File: config.mk
export PLATFORM = asap7
export DESIGN_NAME = rr_mux_32to1
export DESIGN_NICKNAME = d
export VERILOG_FILES = /design/src/rtl/mux32_pkg.sv /design/src/rtl/rr_pick_32.sv /design/src/rtl/rr_mux_32to1.sv
export SDC_FILE = /design/constraint.sdc
export NUM_CORES = 1
export LEC_CHECK = 0
export ABC_CLOCK_PERIOD_IN_PS = 1925
export BUFFER_PORTS_ARGS = -buffer_cell BUFx2_ASAP7_75t_R
export CORE_AREA = 1 1 19.7 19.9
export CORNER = WC
export CTS_BUF_LIST = BUFx4_ASAP7_75t_R BUFx8_ASAP7_75t_R
export DETAILED_ROUTE_END_ITERATION = 10
export DIE_AREA = 0 0 20.7 20.9
export PLACE_DENSITY = 0.7
export RECOVER_POWER = 25
export SYNTH_ARGS = -nofsm -noshare
export SYNTH_HDL_FRONTEND = slang
export SYNTH_SLANG_ARGS = --single-unit
File: constraint.sdc
# times in ps, capacitances in fF
create_clock -name clk_i -period 1925 [get_ports clk_i]
set_clock_uncertainty 15 [all_clocks]
set_input_delay 385 -clock clk_i [delete_from_list [all_inputs] [get_ports clk_i]]
set_output_delay 385 -clock clk_i [all_outputs]
set_load 0.5 [all_outputs]
File: src/rtl/mux32_pkg.sv
// Shared constants and types for the 32-channel round-robin collector.
package mux32_pkg;

  localparam int N_CH  = 32;
  localparam int SEL_W = 5;

  typedef logic [SEL_W-1:0] sel_t;
  typedef logic [N_CH-1:0]  ch_vec_t;

endpackage

File: src/rtl/rr_pick_32.sv
// Combinational round-robin picker: first set request at or above ptr,
// wrapping 31->0. Returns the one-hot winner and its binary index.
module rr_pick_32
  import mux32_pkg::*;
(
  input  ch_vec_t req_i,
  input  sel_t    ptr_i,
  output ch_vec_t gnt_o,
  output sel_t    idx_o,
  output logic    any_o
);

  ch_vec_t rot;
  sel_t    first;

  // Rotate right so ptr lands on bit 0, then lowest set bit wins.
  assign rot = ch_vec_t'({req_i, req_i} >> ptr_i);

  always_comb begin
    first = '0;
    for (int i = N_CH - 1; i >= 0; i--) begin
      if (rot[i]) first = sel_t'(i);
    end
  end

  assign any_o = |req_i;
  assign idx_o = first + ptr_i;
  assign gnt_o = any_o ? (ch_vec_t'(1) << idx_o) : '0;

endmodule

File: src/rtl/rr_mux_32to1.sv
// 32-to-1 round-robin collector with a single-entry valid/ready output stage.
// Define RR_MUX_FIXED_PRIO_EN for lowest-index-wins priority (no ptr register).
module rr_mux_32to1
  import mux32_pkg::*;
#(
  parameter int DATA_W = 8
) (
  input  logic                   clk_i,
  input  logic                   rst_i,
  input  logic                   en_i,
  input  logic [N_CH-1:0]        req_i,
  input  logic [N_CH*DATA_W-1:0] data_i,
  output logic [N_CH-1:0]        gnt_o,
  output logic                   valid_o,
  input  logic                   ready_i,
  output logic [DATA_W-1:0]      data_o,
  output logic [SEL_W-1:0]       sel_o
);

  sel_t    ptr;
  ch_vec_t pick_gnt;
  sel_t    pick_idx;
  logic    pick_any;
  logic    cap;

  logic              valid_q, valid_d;
  logic [DATA_W-1:0] data_q, data_d;
  sel_t              sel_q, sel_d;

  rr_pick_32 u_pick (
    .req_i (req_i),
    .ptr_i (ptr),
    .gnt_o (pick_gnt),
    .idx_o (pick_idx),
    .any_o (pick_any)
  );

  // A grant is only issued when the stage is free or draining this cycle.
  assign cap   = ~rst_i & en_i & pick_any & (~valid_q | ready_i);
  assign gnt_o = cap ? pick_gnt : '0;

`ifdef RR_MUX_FIXED_PRIO_EN
  assign ptr = '0;
`else
  sel_t ptr_q, ptr_d;

  assign ptr   = ptr_q;
  assign ptr_d = cap ? pick_idx + sel_t'(1) : ptr_q;

  always_ff @(posedge clk_i) begin
    if (rst_i) ptr_q <= '0;
    else       ptr_q <= ptr_d;
  end
`endif

  always_comb begin
    valid_d = valid_q;
    data_d  = data_q;
    sel_d   = sel_q;
    if (cap) begin
      valid_d = 1'b1;
      data_d  = data_i[pick_idx*DATA_W +: DATA_W];
      sel_d   = pick_idx;
    end else if (ready_i) begin
      valid_d = 1'b0;
    end
  end

  always_ff @(posedge clk_i) begin
    if (rst_i) begin
      valid_q <= 1'b0;
      data_q  <= '0;
      sel_q   <= '0;
    end else begin
      valid_q <= valid_d;
      data_q  <= data_d;
      sel_q   <= sel_d;
    end
  end

  assign valid_o = valid_q;
  assign data_o  = data_q;
  assign sel_o   = sel_q;

endmodule

==> impl_results.md, run 1 <==
* DR WL M4 at 573 µm
* Vias at 12,287
* Static leakage at approximately 1700 nW
* Vias in the first global route at ~11,000
* CTS Hold Bufs at 0
* Post-synthesis sequential area ratio at 0.0489
* Setup crit end kind: primary output
* Reg-to-Reg End: data_o[1]$_SDFFE_PP0P_
* Tot Pwr at 502 µW
* CP required at approximately 1500 ps
* R2R Path Start: ptr[0]$_SDFFE_PP0P_
* Slew margin rel. at 0.121
* Final Non-Filler Cells at roughly 1,500
* Most frequent cells in the layout: BUFx2 (353), AND2x2 (276), OR3x1 (93), OA211x2 (92), AND3x1 (75)
* Total Nets Final at 1,663
* Num rows at 69
* Routed WL per cell at 2.65 µm
* Post-CTS Setup Bufs at 0
* Commonest non-fill, non-tap cell in the layout: BUFx2
* CTS Sinks at 19
* DRC violations left at 0
* DR pass1 iterations at 4
* Period utilization at 0.932
* CTS tree: done
* H-tree depth at 1
* Die ar. at 433 µm²
* Initial Utilization at 0.326
* Initial DRC count at 294
* Final Hold Violating Endpoints at 0
* Hold crit path type: register to register
* Max Slew Vio Count at 0
* Commonest register cell after synthesis: DFFHQNx1
* Net Count, Synth at 1,403
* WL M2 at 1380 µm
* CP max FO at 18
* Chip Width at slightly above 20 µm
* Hold Path End: sel_o[0]$_SDFFE_PP0P_
* First-pass GRT wire length at 5810 µm
* M3 routed WL at 1930 µm
* CTS root buf: BUFx4
* Cell Area, Placed at 136 µm²
* Dpl cells at around 1,500
* Power per cell area at around 3700 mW/mm²
* PortBufs at 337
* Worst VDD drop at 1.78 mV
* Hold Slack at 78.8 ps
* Arrival @ worst endpoint at between 1000 and 1500 ps
* Cts bufs inserted at 3
* FF/Latch Area at 5.63 µm²
* Ratio of cells with drive above 1 in the final layout at 0.662
* Synthesized instance count at ~1,100
* Routability congestion estimate at 0.609
* Area Overhead vs Synth at 20.0%
* R2R setup slack at 362 ps
* Seq cells post-synth at 19
* Synthesized area at 113 µm²
* Unrepaired setup endpoints after global routing: no
* Resize count post-CTS at 0
* Setup CP Type: input pin to primary output
* Total Wirelength at around 4000 µm
* Design area at roughly 140 µm²
* Hold_sp: sel_o[0]$_SDFFE_PP0P_
* Core area at 347 µm²
* Hold path cells at 2
* Worst-Margin Slew at 281 ps
* Endpoints failing setup at 0
* ANT nets after route at 0
* IO Pins at 338
* N_diodes at 0
* Library cells used by synthesis at 42
* Clk buf depth at 2
* Ys async rst share at 0
* R2R depth at 23
* Crit path time final at 1794 ps
* Largest net degree at the start of global routing at 130
* Fmax achieved at 557 MHz
* # Max-Cap Violations at 0
* Synth Warn # at 1
* Avg Cell Area, Syn at 0.102 µm²
* Final setup TNS at 0 ps
* Status: completed
* Multi-input logic area at 97.1 µm²
* Die Ht at 20.9 µm
* Clk Latency, worst-skew pair at 76 ps
* Crit start category: input pin
* Hpwl dp at between 3000 and 4000 µm
* Fill count at 1,810
* Remaining global-route overflow at 0
* Clock-pin slew on the worst setup and hold paths at 33 ps
* Drt via density at 8.16
* GRT Resource Usage Total at 0.105
[per-layer routing]
metal / GRT usage / up-vias
M1: - / 4610
M2: 0.236 / 6441
M7: 0 / -
M5: 0.0175 / 2
M3: 0.219 / 1104
M6: 0 / 0
M4: 0.0311 / 130
[power by group]
group / internal (mW) / switching (mW) / leakage (nW)
sequential: 0.0148 / 0.00470 / 53.4
combinational: 0.251 / 0.224 / 1660
clock: 0.00231 / 0.00308 / 5.66
[worst max-delay path: stages]
cell	delay, ps
BUFx2	29
NAND2x1	20
OA211x2	59
OR3x1	54
AO33x2	73
AO221x1	60
OR3x1	47
OA211x2	54
AOI211x1	22
OA21x2	41
OR3x1	26
AO21x1	30
NAND2x1	22
OR2x2	43
FAx1	35
INVx1	39
MAJx2	53
MAJx2	46
XNOR2x1	51
NOR2x2	64
AND2x2	62
AND4x1	49
BUFx2	29
[cells by family (layout without fill, tap and decap cells)]
family,Yosys count,in the layout,synth area share
simple gates,580,580,0.464
compound gates,335,335,0.374
buf+inv,162,421,0.0943
flops,19,19,0.0489
xor+xnor,9,9,0.0129
fa+ha+maj,4,4,0.00592
[cell type report]
cell class                 instances  share of cell area
clock buffer                       3             0.00225
clock inverter                     1            0.000429
inverter                          59              0.0193
multi-input combinational        928               0.714
sequential                        19              0.0414
tap                              138              0.0296
timing repair buffer             358               0.193
[synth_stat cells (all sizes together), types with 5 or more instances]
library cell  instances  area share
AO21                 28       0.022
AOI21                 9      0.0093
OA31                  9       0.017
OA211                92       0.095
OR4                   8      0.0072
OR3                  93       0.072
AND3                 75       0.058
NAND3                 6      0.0085
DFFHQN               19       0.049
AO221                 7      0.0090
XNOR2                 7       0.010
OA21                 61       0.055
NOR2                 14       0.011
BUF                 103       0.071
AO22                 12       0.014
OR5                   5      0.0051
AO211                10       0.021
OA33                 48       0.062
AO32                 13       0.013
AND4                 19       0.017
OR2                  23       0.018
AOI211                7       0.011
OAI21                26       0.027
NAND2                50       0.039
INV                  59       0.023
NOR3                 10       0.014
AOI221                5      0.0090
AND2                276        0.21
[stage by stage]
step / worst slack, ps / utilization
2_1_floorplan: 236 / -
3_3_place_gp: 144 / 0.391
3_5_place_dp: 137 / 0.391
4_1_cts: 137 / 0.392
5_1_grt: 102 / 0.392
6_report: 131 / 0.392
[registers in the layout, indices dropped and copies added (netlist names)]
register	cells
ptr	5
data_o	8
sel_o	5
valid_o	1
[worst max-delay path by stage]
| stage | end | slack [ps] | depth (start not counted) | from |
|---|---|---|---|---|
| 6_report | gnt_o[6] | 131 | 23 | req_i[28] |
| 3_5_place_dp | gnt_o[6] | 137 | 23 | req_i[28] |
| 5_1_grt | gnt_o[6] | 102 | 23 | req_i[28] |
| 2_1_floorplan | gnt_o[22] | 236 | 21 | req_i[28] |
| 3_3_place_gp | gnt_o[14] | 144 | 23 | req_i[28] |
| 4_1_cts | gnt_o[6] | 137 | 23 | req_i[28] |
Power figures use the tool's default switching activity.
==> run 2: changes to the inputs <==
- ABC_CLOCK_PERIOD_IN_PS: 1925 -> 2170
- clock period: 1925 -> 2170 ps (I/O delays scaled with it)
==> run 2 against run 1 <==
Against the previous run:
- the flow now finishes with violations (max-slew violations)
- combinational power shrank 11%
- critical endpoint is now gnt_o[22]
- critical path type unchanged
- non-clock buffer count shrank 2
- die area is the same
- power shrank 11%
- sequential cell count is the same
- cell area shrank 0.11%
- global-route usage grew 0.097 points
==> impl_results.md, run 2 (synthesis results as in run 1) <==
* Status: complete, but fails checks
* Failing checks: max-slew violations
* Largest net degree at the start of global routing at 130 (unchanged)
* Resize count post-CTS at 0 (unchanged)
* Max Slew Vio Count at 60 (+60)
* Cts bufs inserted at 3 (unchanged)
* Static leakage at 1720 nW (-0.23%)
* Num rows at 69 (unchanged)
* Ratio of cells with drive above 1 in the final layout at 0.661 (about the same)
* Drt via density at 8.21 (+0.65%)
* Sequential power share at 0.039 (about the same)
* First-pass GRT wire length at 5880 µm (+1.2%)
* Cell Area, Placed at 135 µm² (-0.13%)
* Most frequent cells in the layout: BUFx2 (353), AND2x2 (276), OR3x1 (93), OA211x2 (92), AND3x1 (75)
* N_diodes at 0 (unchanged)
* CTS root buf: BUFx4
* Commonest non-fill, non-tap cell in the layout: BUFx2
* Total Wirelength at 4020 µm (+0.60%)
* Total Nets Final at 1,661 (-0.12%)
* Clock-pin slew on the worst setup and hold paths at 39 ps (+6 ps)
* CTS Sinks at 19 (unchanged)
* Power per cell area at 3300 mW/mm² (-11%)
* Remaining global-route overflow at 0 (unchanged)
* Vias in the first global route at 10,753 (+1.6%)
* Worst VDD drop at 1.43 mV (-20%)
* Crit start category: input pin
* DRC violations left at 0 (unchanged)
* H-tree depth at 1 (unchanged)
* Period utilization at 0.895
* Fin util at 0.391 (-0.000420)
* Initial Utilization at 0.326 (unchanged)
* Initial DRC count at 404 (+37%)
* # Max-Cap Violations at 0 (unchanged)
* Combinational power share at 0.949 (about the same)
* ANT nets after route at 0 (unchanged)
* Worst-Margin Slew at 349 ps (+67.8 ps)
* Switching power at 207 µW (-11%)
* Vias at 12,351 (+0.52%)
* Post-CTS Setup Bufs at 0 (unchanged)
* Final setup TNS at 0 ps (unchanged)
* CTS Hold Bufs at 0 (unchanged)
* Die Ht at 20.9 µm (unchanged)
* Arrival @ worst endpoint at 1492 ps (+98 ps)
* Chip Width at 20.7 µm (unchanged)
* Crit path time final at 1941 ps
* Endpoints failing setup at 0 (unchanged)
* Design area at 136 µm² (-0.11%)
* Hpwl dp at 3260 µm (-0.16%)
* Sw Ratio at 0.462 (about the same)
* Routability congestion estimate at 0.602 (-1.1%)
* Clock network fraction of total power at 0.011 (about the same)
* PortBufs at 337 (unchanged)
* IO Pins at 338 (unchanged)
* Area Overhead vs Synth at 19.9%
* CP max FO at 21 (+3)
* Hold crit path type: register to register
* Setup CP Type: input pin to primary output
* Core area at 347 µm² (unchanged)
* Routed WL per cell at 2.67 µm (+0.73%)
* Slew margin rel. at -0.0908 (-0.212)
* Die ar. at 433 µm² (unchanged)
* Unrepaired setup endpoints after global routing: no
* Setup crit end kind: primary output
* Final Hold Violating Endpoints at 0 (unchanged)
* CTS tree: done
* Clk Latency, worst-skew pair at 77 ps (about the same)
* DR pass1 iterations at 4 (unchanged)
* CP required at 1721 ps (+196 ps)
* Clk buf depth at 2 (unchanged)
* Fmax achieved at 515 MHz
* Largest register FFs at 8 (unchanged)
* GRT Resource Usage Total at 0.106 (+0.000974)
* P_int at 239 µW (-11%)
[run 2: cell count changes in the layout (fill, tap and decap cells not counted)]
| cell | change |
|---|---|
| BUFx3 | -2 |
| INVx4 | +1 |
| INVx2 | -1 |
[run 2: area by class of cell]
cell class,count,area [µm²]
clock buffers,3,0.306
clock inverters,1,0.0875
fillers,1783,211
inverters,59,2.62
multi-input cells,928,97.1
flip-flops and latches,19,5.63
well taps,138,4.02
repair buffers,356,26.1
[run 2: path summary, 6_finish.rpt]
path,start,end,slack (ps),cells past startpoint
hold reg to reg,sel_o[3]$_SDFFE_PP0P_,sel_o[3]$_SDFFE_PP0P_,80,2
hold / removal,sel_o[3]$_SDFFE_PP0P_,sel_o[3]$_SDFFE_PP0P_,80,2
setup reg to reg,ptr[1]$_SDFFE_PP0P_,data_o[2]$_SDFFE_PP0P_,628,24
setup / recovery,req_i[28],gnt_o[22],229,22
[run 2: routing by layer]
metal / routed length (µm) / GRT usage / vias up
M6: 0 / 0 / 0
M5: 135 / 0.0210 / 0
M7: 0 / 0 / -
M2: 1420 / 0.243 / 6447
M4: 557 / 0.0279 / 139
M1: - / - / 4605
M3: 1910 / 0.218 / 1160
[run 2: critical path: stages]
cell	delay, ps
BUFx2	29
NAND2x1	20
OA211x2	61
OR3x1	54
AO33x2	75
AO221x1	62
OR3x1	48
OA211x2	55
AOI211x1	23
OA21x2	42
OR3x1	26
AO21x1	30
NAND2x1	21
OR2x2	43
FAx1	36
INVx1	40
FAx1	43
XNOR2x2	70
XOR2x2	102
AND3x1	91
AND4x1	54
BUFx2	29
[run 2: through the flow]
step	worst slack [ps]	instances	total power, mW	hold WS (ps)
2_1_floorplan	383	1109	0.396	75.9
3_3_place_gp	258	1500	0.432	77.8
3_5_place_dp	238	1500	0.434	79.6
4_1_cts	237	1504	0.440	80.0
5_1_grt	197	1504	0.461	84.0
6_report	229	1504	0.448	79.6
[run 2: power by group through the flow]
stage                     Sequential, mW  Combinational, mW  Clock [mW]
after floorplan                   0.0144              0.382           0
after global placement            0.0178              0.414           0
after detailed placement          0.0179              0.416           0
after CTS                         0.0175              0.418     0.00519
after global routing              0.0178              0.437     0.00548
final                             0.0176              0.425     0.00510
==> run 3: changes to the inputs <==
- CORE_AREA: 1 1 19.7 19.9 -> 1 1 20.4 20.6
- DIE_AREA: 0 0 20.7 20.9 -> 0 0 21.4 21.6
- PLACE_DENSITY: 0.7 -> 0.69
- SYNTH_HIERARCHICAL: unset -> 1
- SYNTH_MINIMUM_KEEP_SIZE: unset -> 0
==> run 3 against run 2 <==
Against the previous run:
- the run now ends clean
- worst hold slack better by 5.3 ps
- sequential share of layout area down 0.25 points
- non-clock buffer count is 8 lower
- cell area increased by 4.7%
- wire length grew 6.7%
- synthesized cell count is 4.9% higher
- die area increased by 6.8%
- power fell by 47%
- sequential power shrank 34%
- first-iteration DRC count fell by 6.2%
- critical endpoint is now gnt_o[30]
- largest power group unchanged
- highest routed layer unchanged
==> impl_results.md, run 3 <==
* Sequential power share at 0.050 (+0.011)
* First-pass GRT wire length at 6210 µm (+5.5%)
* Core area at 376 µm² (+8.3%)
* Largest register FFs at 8 (unchanged)
* Endpoints failing setup at 0 (unchanged)
* IO Pins at 338 (unchanged)
* Final Non-Filler Cells at 1,553 (+3.3%)
* Seq cells post-synth at 19 (unchanged)
* Sw Ratio at 0.512 (+0.0503)
* Xor/xnor share of the synthesized area at 0.0158 (+0.00295)
* Fin util at 0.378 (-0.0130)
* Library cells used by synthesis at 52 (+24%)
* Initial Utilization at 0.324 (-0.00261)
* P_int at 113 µW (-53%)
* Vias in the first global route at 11,434 (+6.3%)
* R2R depth at 23 (-4.2%)
* Vias at 12,878 (+4.3%)
* Synth Warn # at 33 (+32)
* Remaining global-route overflow at 0 (unchanged)
* CP Cell Sequence: BUFx2, NAND2x1, OA211x2, OR3x1, AO33x2, AO221x1, OA211x2, OA21x2, OA211x2, OAI21x1, NAND2x1, INVx1, FAx1, XNOR2x2, XNOR2x2, INVx2, AND2x2, AND2x2, AND3x2, AND3x1, BUFx2
* Drt via density at 8.29 (+0.98%)
* Die Ht at 21.6 µm (+3.3%)
* Chip Width at 21.4 µm (+3.4%)
* Area Overhead vs Synth at 16.8%
* CTS Sinks at 19 (unchanged)
* Ys async rst share at 0 (unchanged)
* Routability congestion estimate at 0.656 (+8.9%)
* Post-CTS Setup Bufs at 0 (unchanged)
* Compound-Gate Fraction of Synth Area at 0.422 (+0.0475)
* Clock-pin slew on the worst setup and hold paths at 38 ps (about the same)
* CP max FO at 22 (+4.8%)
* Largest family of logic cells by synthesized area: compound AO/OA/AOI/OAI gates
* ANT nets after route at 0 (unchanged)
* Cell Area, Placed at 142 µm² (+4.7%)
* Worst-Margin Slew at 256 ps (-92.9 ps)
* Crit path max-delay family: compound AO/OA/AOI/OAI gates
* Dominant cell type by area after synthesis: OA211x2
* Net Count, Synth at 1,456 (+3.8%)
* Most frequent cells in the layout: BUFx2 (346), OA211x2 (150), NAND2x1 (119), INVx1 (104)
* Die ar. at 462 µm² (+6.8%)
* N_diodes at 0 (unchanged)
* Largest stage delay on the critical path at 79 ps (-22 ps)
* Ratio of cells with drive above 1 in the final layout at 0.523 (-0.138)
* GRT Resource Usage Total at 0.106 (+0.000383)
* Switching power at 121 µW (-42%)
* Hold Slack at 84.9 ps (+5.33 ps)
* Routed WL per cell at 2.76 µm (+3.4%)
* Total Nets Final at 1,703 (+2.5%)
* CTS Hold Bufs at 0 (unchanged)
* Worst VDD drop at 1.65 mV (+16%)
* CP max-delay cell: INVx2
* Tot Pwr at 235 µW (-47%)
* CTS tree: done
* Fmax achieved at 522 MHz (+1.2%)
* Cts bufs inserted at 3 (unchanged)
* Worst path depth at 21 (-4.5%)
* Hpwl dp at 3510 µm (+7.5%)
* Hold path cells at 2 (unchanged)
* CP required at 1721 ps (about the same)
* Commonest non-fill, non-tap cell in the layout: BUFx2
* CP dominant cell by count: OA211x2
* Top-count cell post-synth: OA211x2
* DR pass1 iterations at 4 (unchanged)
* Setup crit end kind: primary output
* # Max-Cap Violations at 0 (unchanged)
* Avg Cell Area, Syn at 0.105 µm² (+2.4%)
* Period utilization at 0.884 (-0.0110)
* Setup CP Type: input pin to primary output
* Crit path time final at 1917 ps (-23.9 ps)
* Largest net degree at the start of global routing at 91 (-30%)
* Design area at 142 µm² (+4.7%)
* Area contributors post-synth: OA211x2 (14%), NAND2x1 (8.6%), AND3x1 (5.3%)
* Dpl ws at 258 ps (+19.1 ps)
* Final Hold Violating Endpoints at 0 (unchanged)
* Total Wirelength at 4290 µm (+6.7%)
* Clock network fraction of total power at 0.020 (+0.009)
* DRC violations left at 0 (unchanged)
* Status: completed
* Post-synthesis sequential area ratio at 0.0455 (-0.00338)
* Synthesized area at 122 µm² (+7.4%)
* Hold crit path type: register to register
* Clk buf depth at 2 (unchanged)
* Arrival @ worst endpoint at 1468 ps (-24 ps)
* Power per cell area at 1660 mW/mm² (-50%)
* Unrepaired setup endpoints after global routing: no
* Simple-gate share of the synthesized area at 0.388 (-0.0761)
* Max Slew Vio Count at 0 (-100%)
* Slew margin rel. at 0.200 (+0.290)
* H-tree depth at 1 (unchanged)
* Initial DRC count at 379 (-6.2%)
* Top cell type's share of synthesized area at 0.144 (-0.0693)
* Final setup TNS at 0 ps (unchanged)
* Synth cell count leaders: OA211x2 (150), NAND2x1 (119), INVx1 (114)
* Resize count post-CTS at 0 (unchanged)
* Crit start category: input pin
* CTS root buf: BUFx4
* Synthesized instance count at 1,163 (+4.9%)
* Commonest register cell after synthesis: DFFHQNx1
* Dpl cells at 1,549 (+3.3%)
* Num rows at 72 (+4.3%)
* Combinational power share at 0.930 (-0.019)
* Fill count at 1,897 (+6.4%)
* Clk Latency, worst-skew pair at 77 ps (about the same)
* Static leakage at 1630 nW (-5.3%)
* PortBufs at 337 (unchanged)
* Setup slack after layout at 253 ps (+23.9 ps)
* Adder-cell share of the synthesized area at 0.00491 (-0.00101)
* Worst path buffer plus inverter count at 4 (+1)
==> run 3: cell type report <==
cell class	instances	area, µm²	area share
sequential	19	5.54	0.0390
tap	144	4.20	0.0295
clock inverter	1	0.0583	0.000410
timing repair buffer	348	25.4	0.179
inverter	120	5.63	0.0396
clock buffer	3	0.306	0.00215
multi-input combinational	918	101	0.710
==> run 3: kinds of logic after synthesis <==
logic type      after synthesis
buf+inv                     226
flops                        19
simple gates                499
compound gates              403
fa+ha+maj                     4
xor+xnor                     12
==> run 3: power by group through the flow <==
stage / clock network, mW / registers (mW) / logic (mW)
3_5_place_dp: 0 / 0.0120 / 0.217
5_1_grt: 0.00501 / 0.0118 / 0.227
6_report: 0.00476 / 0.0117 / 0.219
2_1_floorplan: 0 / 0.0118 / 0.197
3_3_place_gp: 0 / 0.0120 / 0.215
4_1_cts: 0.00478 / 0.0117 / 0.217
==> run 3: worst reg2reg max path: cells and delay by family, from the launching register on <==
family,cells,stage delay (ps)
xor gates and xnor gates,2,112
DFF,1,92
adders and majority gates,1,54
and+or+nand+nor,6,391
AOI/OAI and AO/OA,9,466
buffers and inverters,5,506
==> run 3: final timing paths <==
| path | start | endpoint | slack [ps] |
|---|---|---|---|
| setup reg to reg | ptr[3]$_SDFFE_PP0P_ | data_o[1]$_SDFFE_PP0P_ | 515 |
| hold reg to reg | ptr[3]$_SDFFE_PP0P_ | ptr[3]$_SDFFE_PP0P_ | 85 |
| hold / removal | ptr[3]$_SDFFE_PP0P_ | ptr[3]$_SDFFE_PP0P_ | 85 |
| setup / recovery | req_i[11] | gnt_o[30] | 253 |
==> run 3: per-layer routing <==
metal	global-route usage	routed length, µm	vias to the layer above
M5	0.0263	186	0
M4	0.0527	687	192
M6	0	0	0
M3	0.222	2080	1251
M2	0.212	1340	6624
M1	-	-	4811
M7	0	0	-
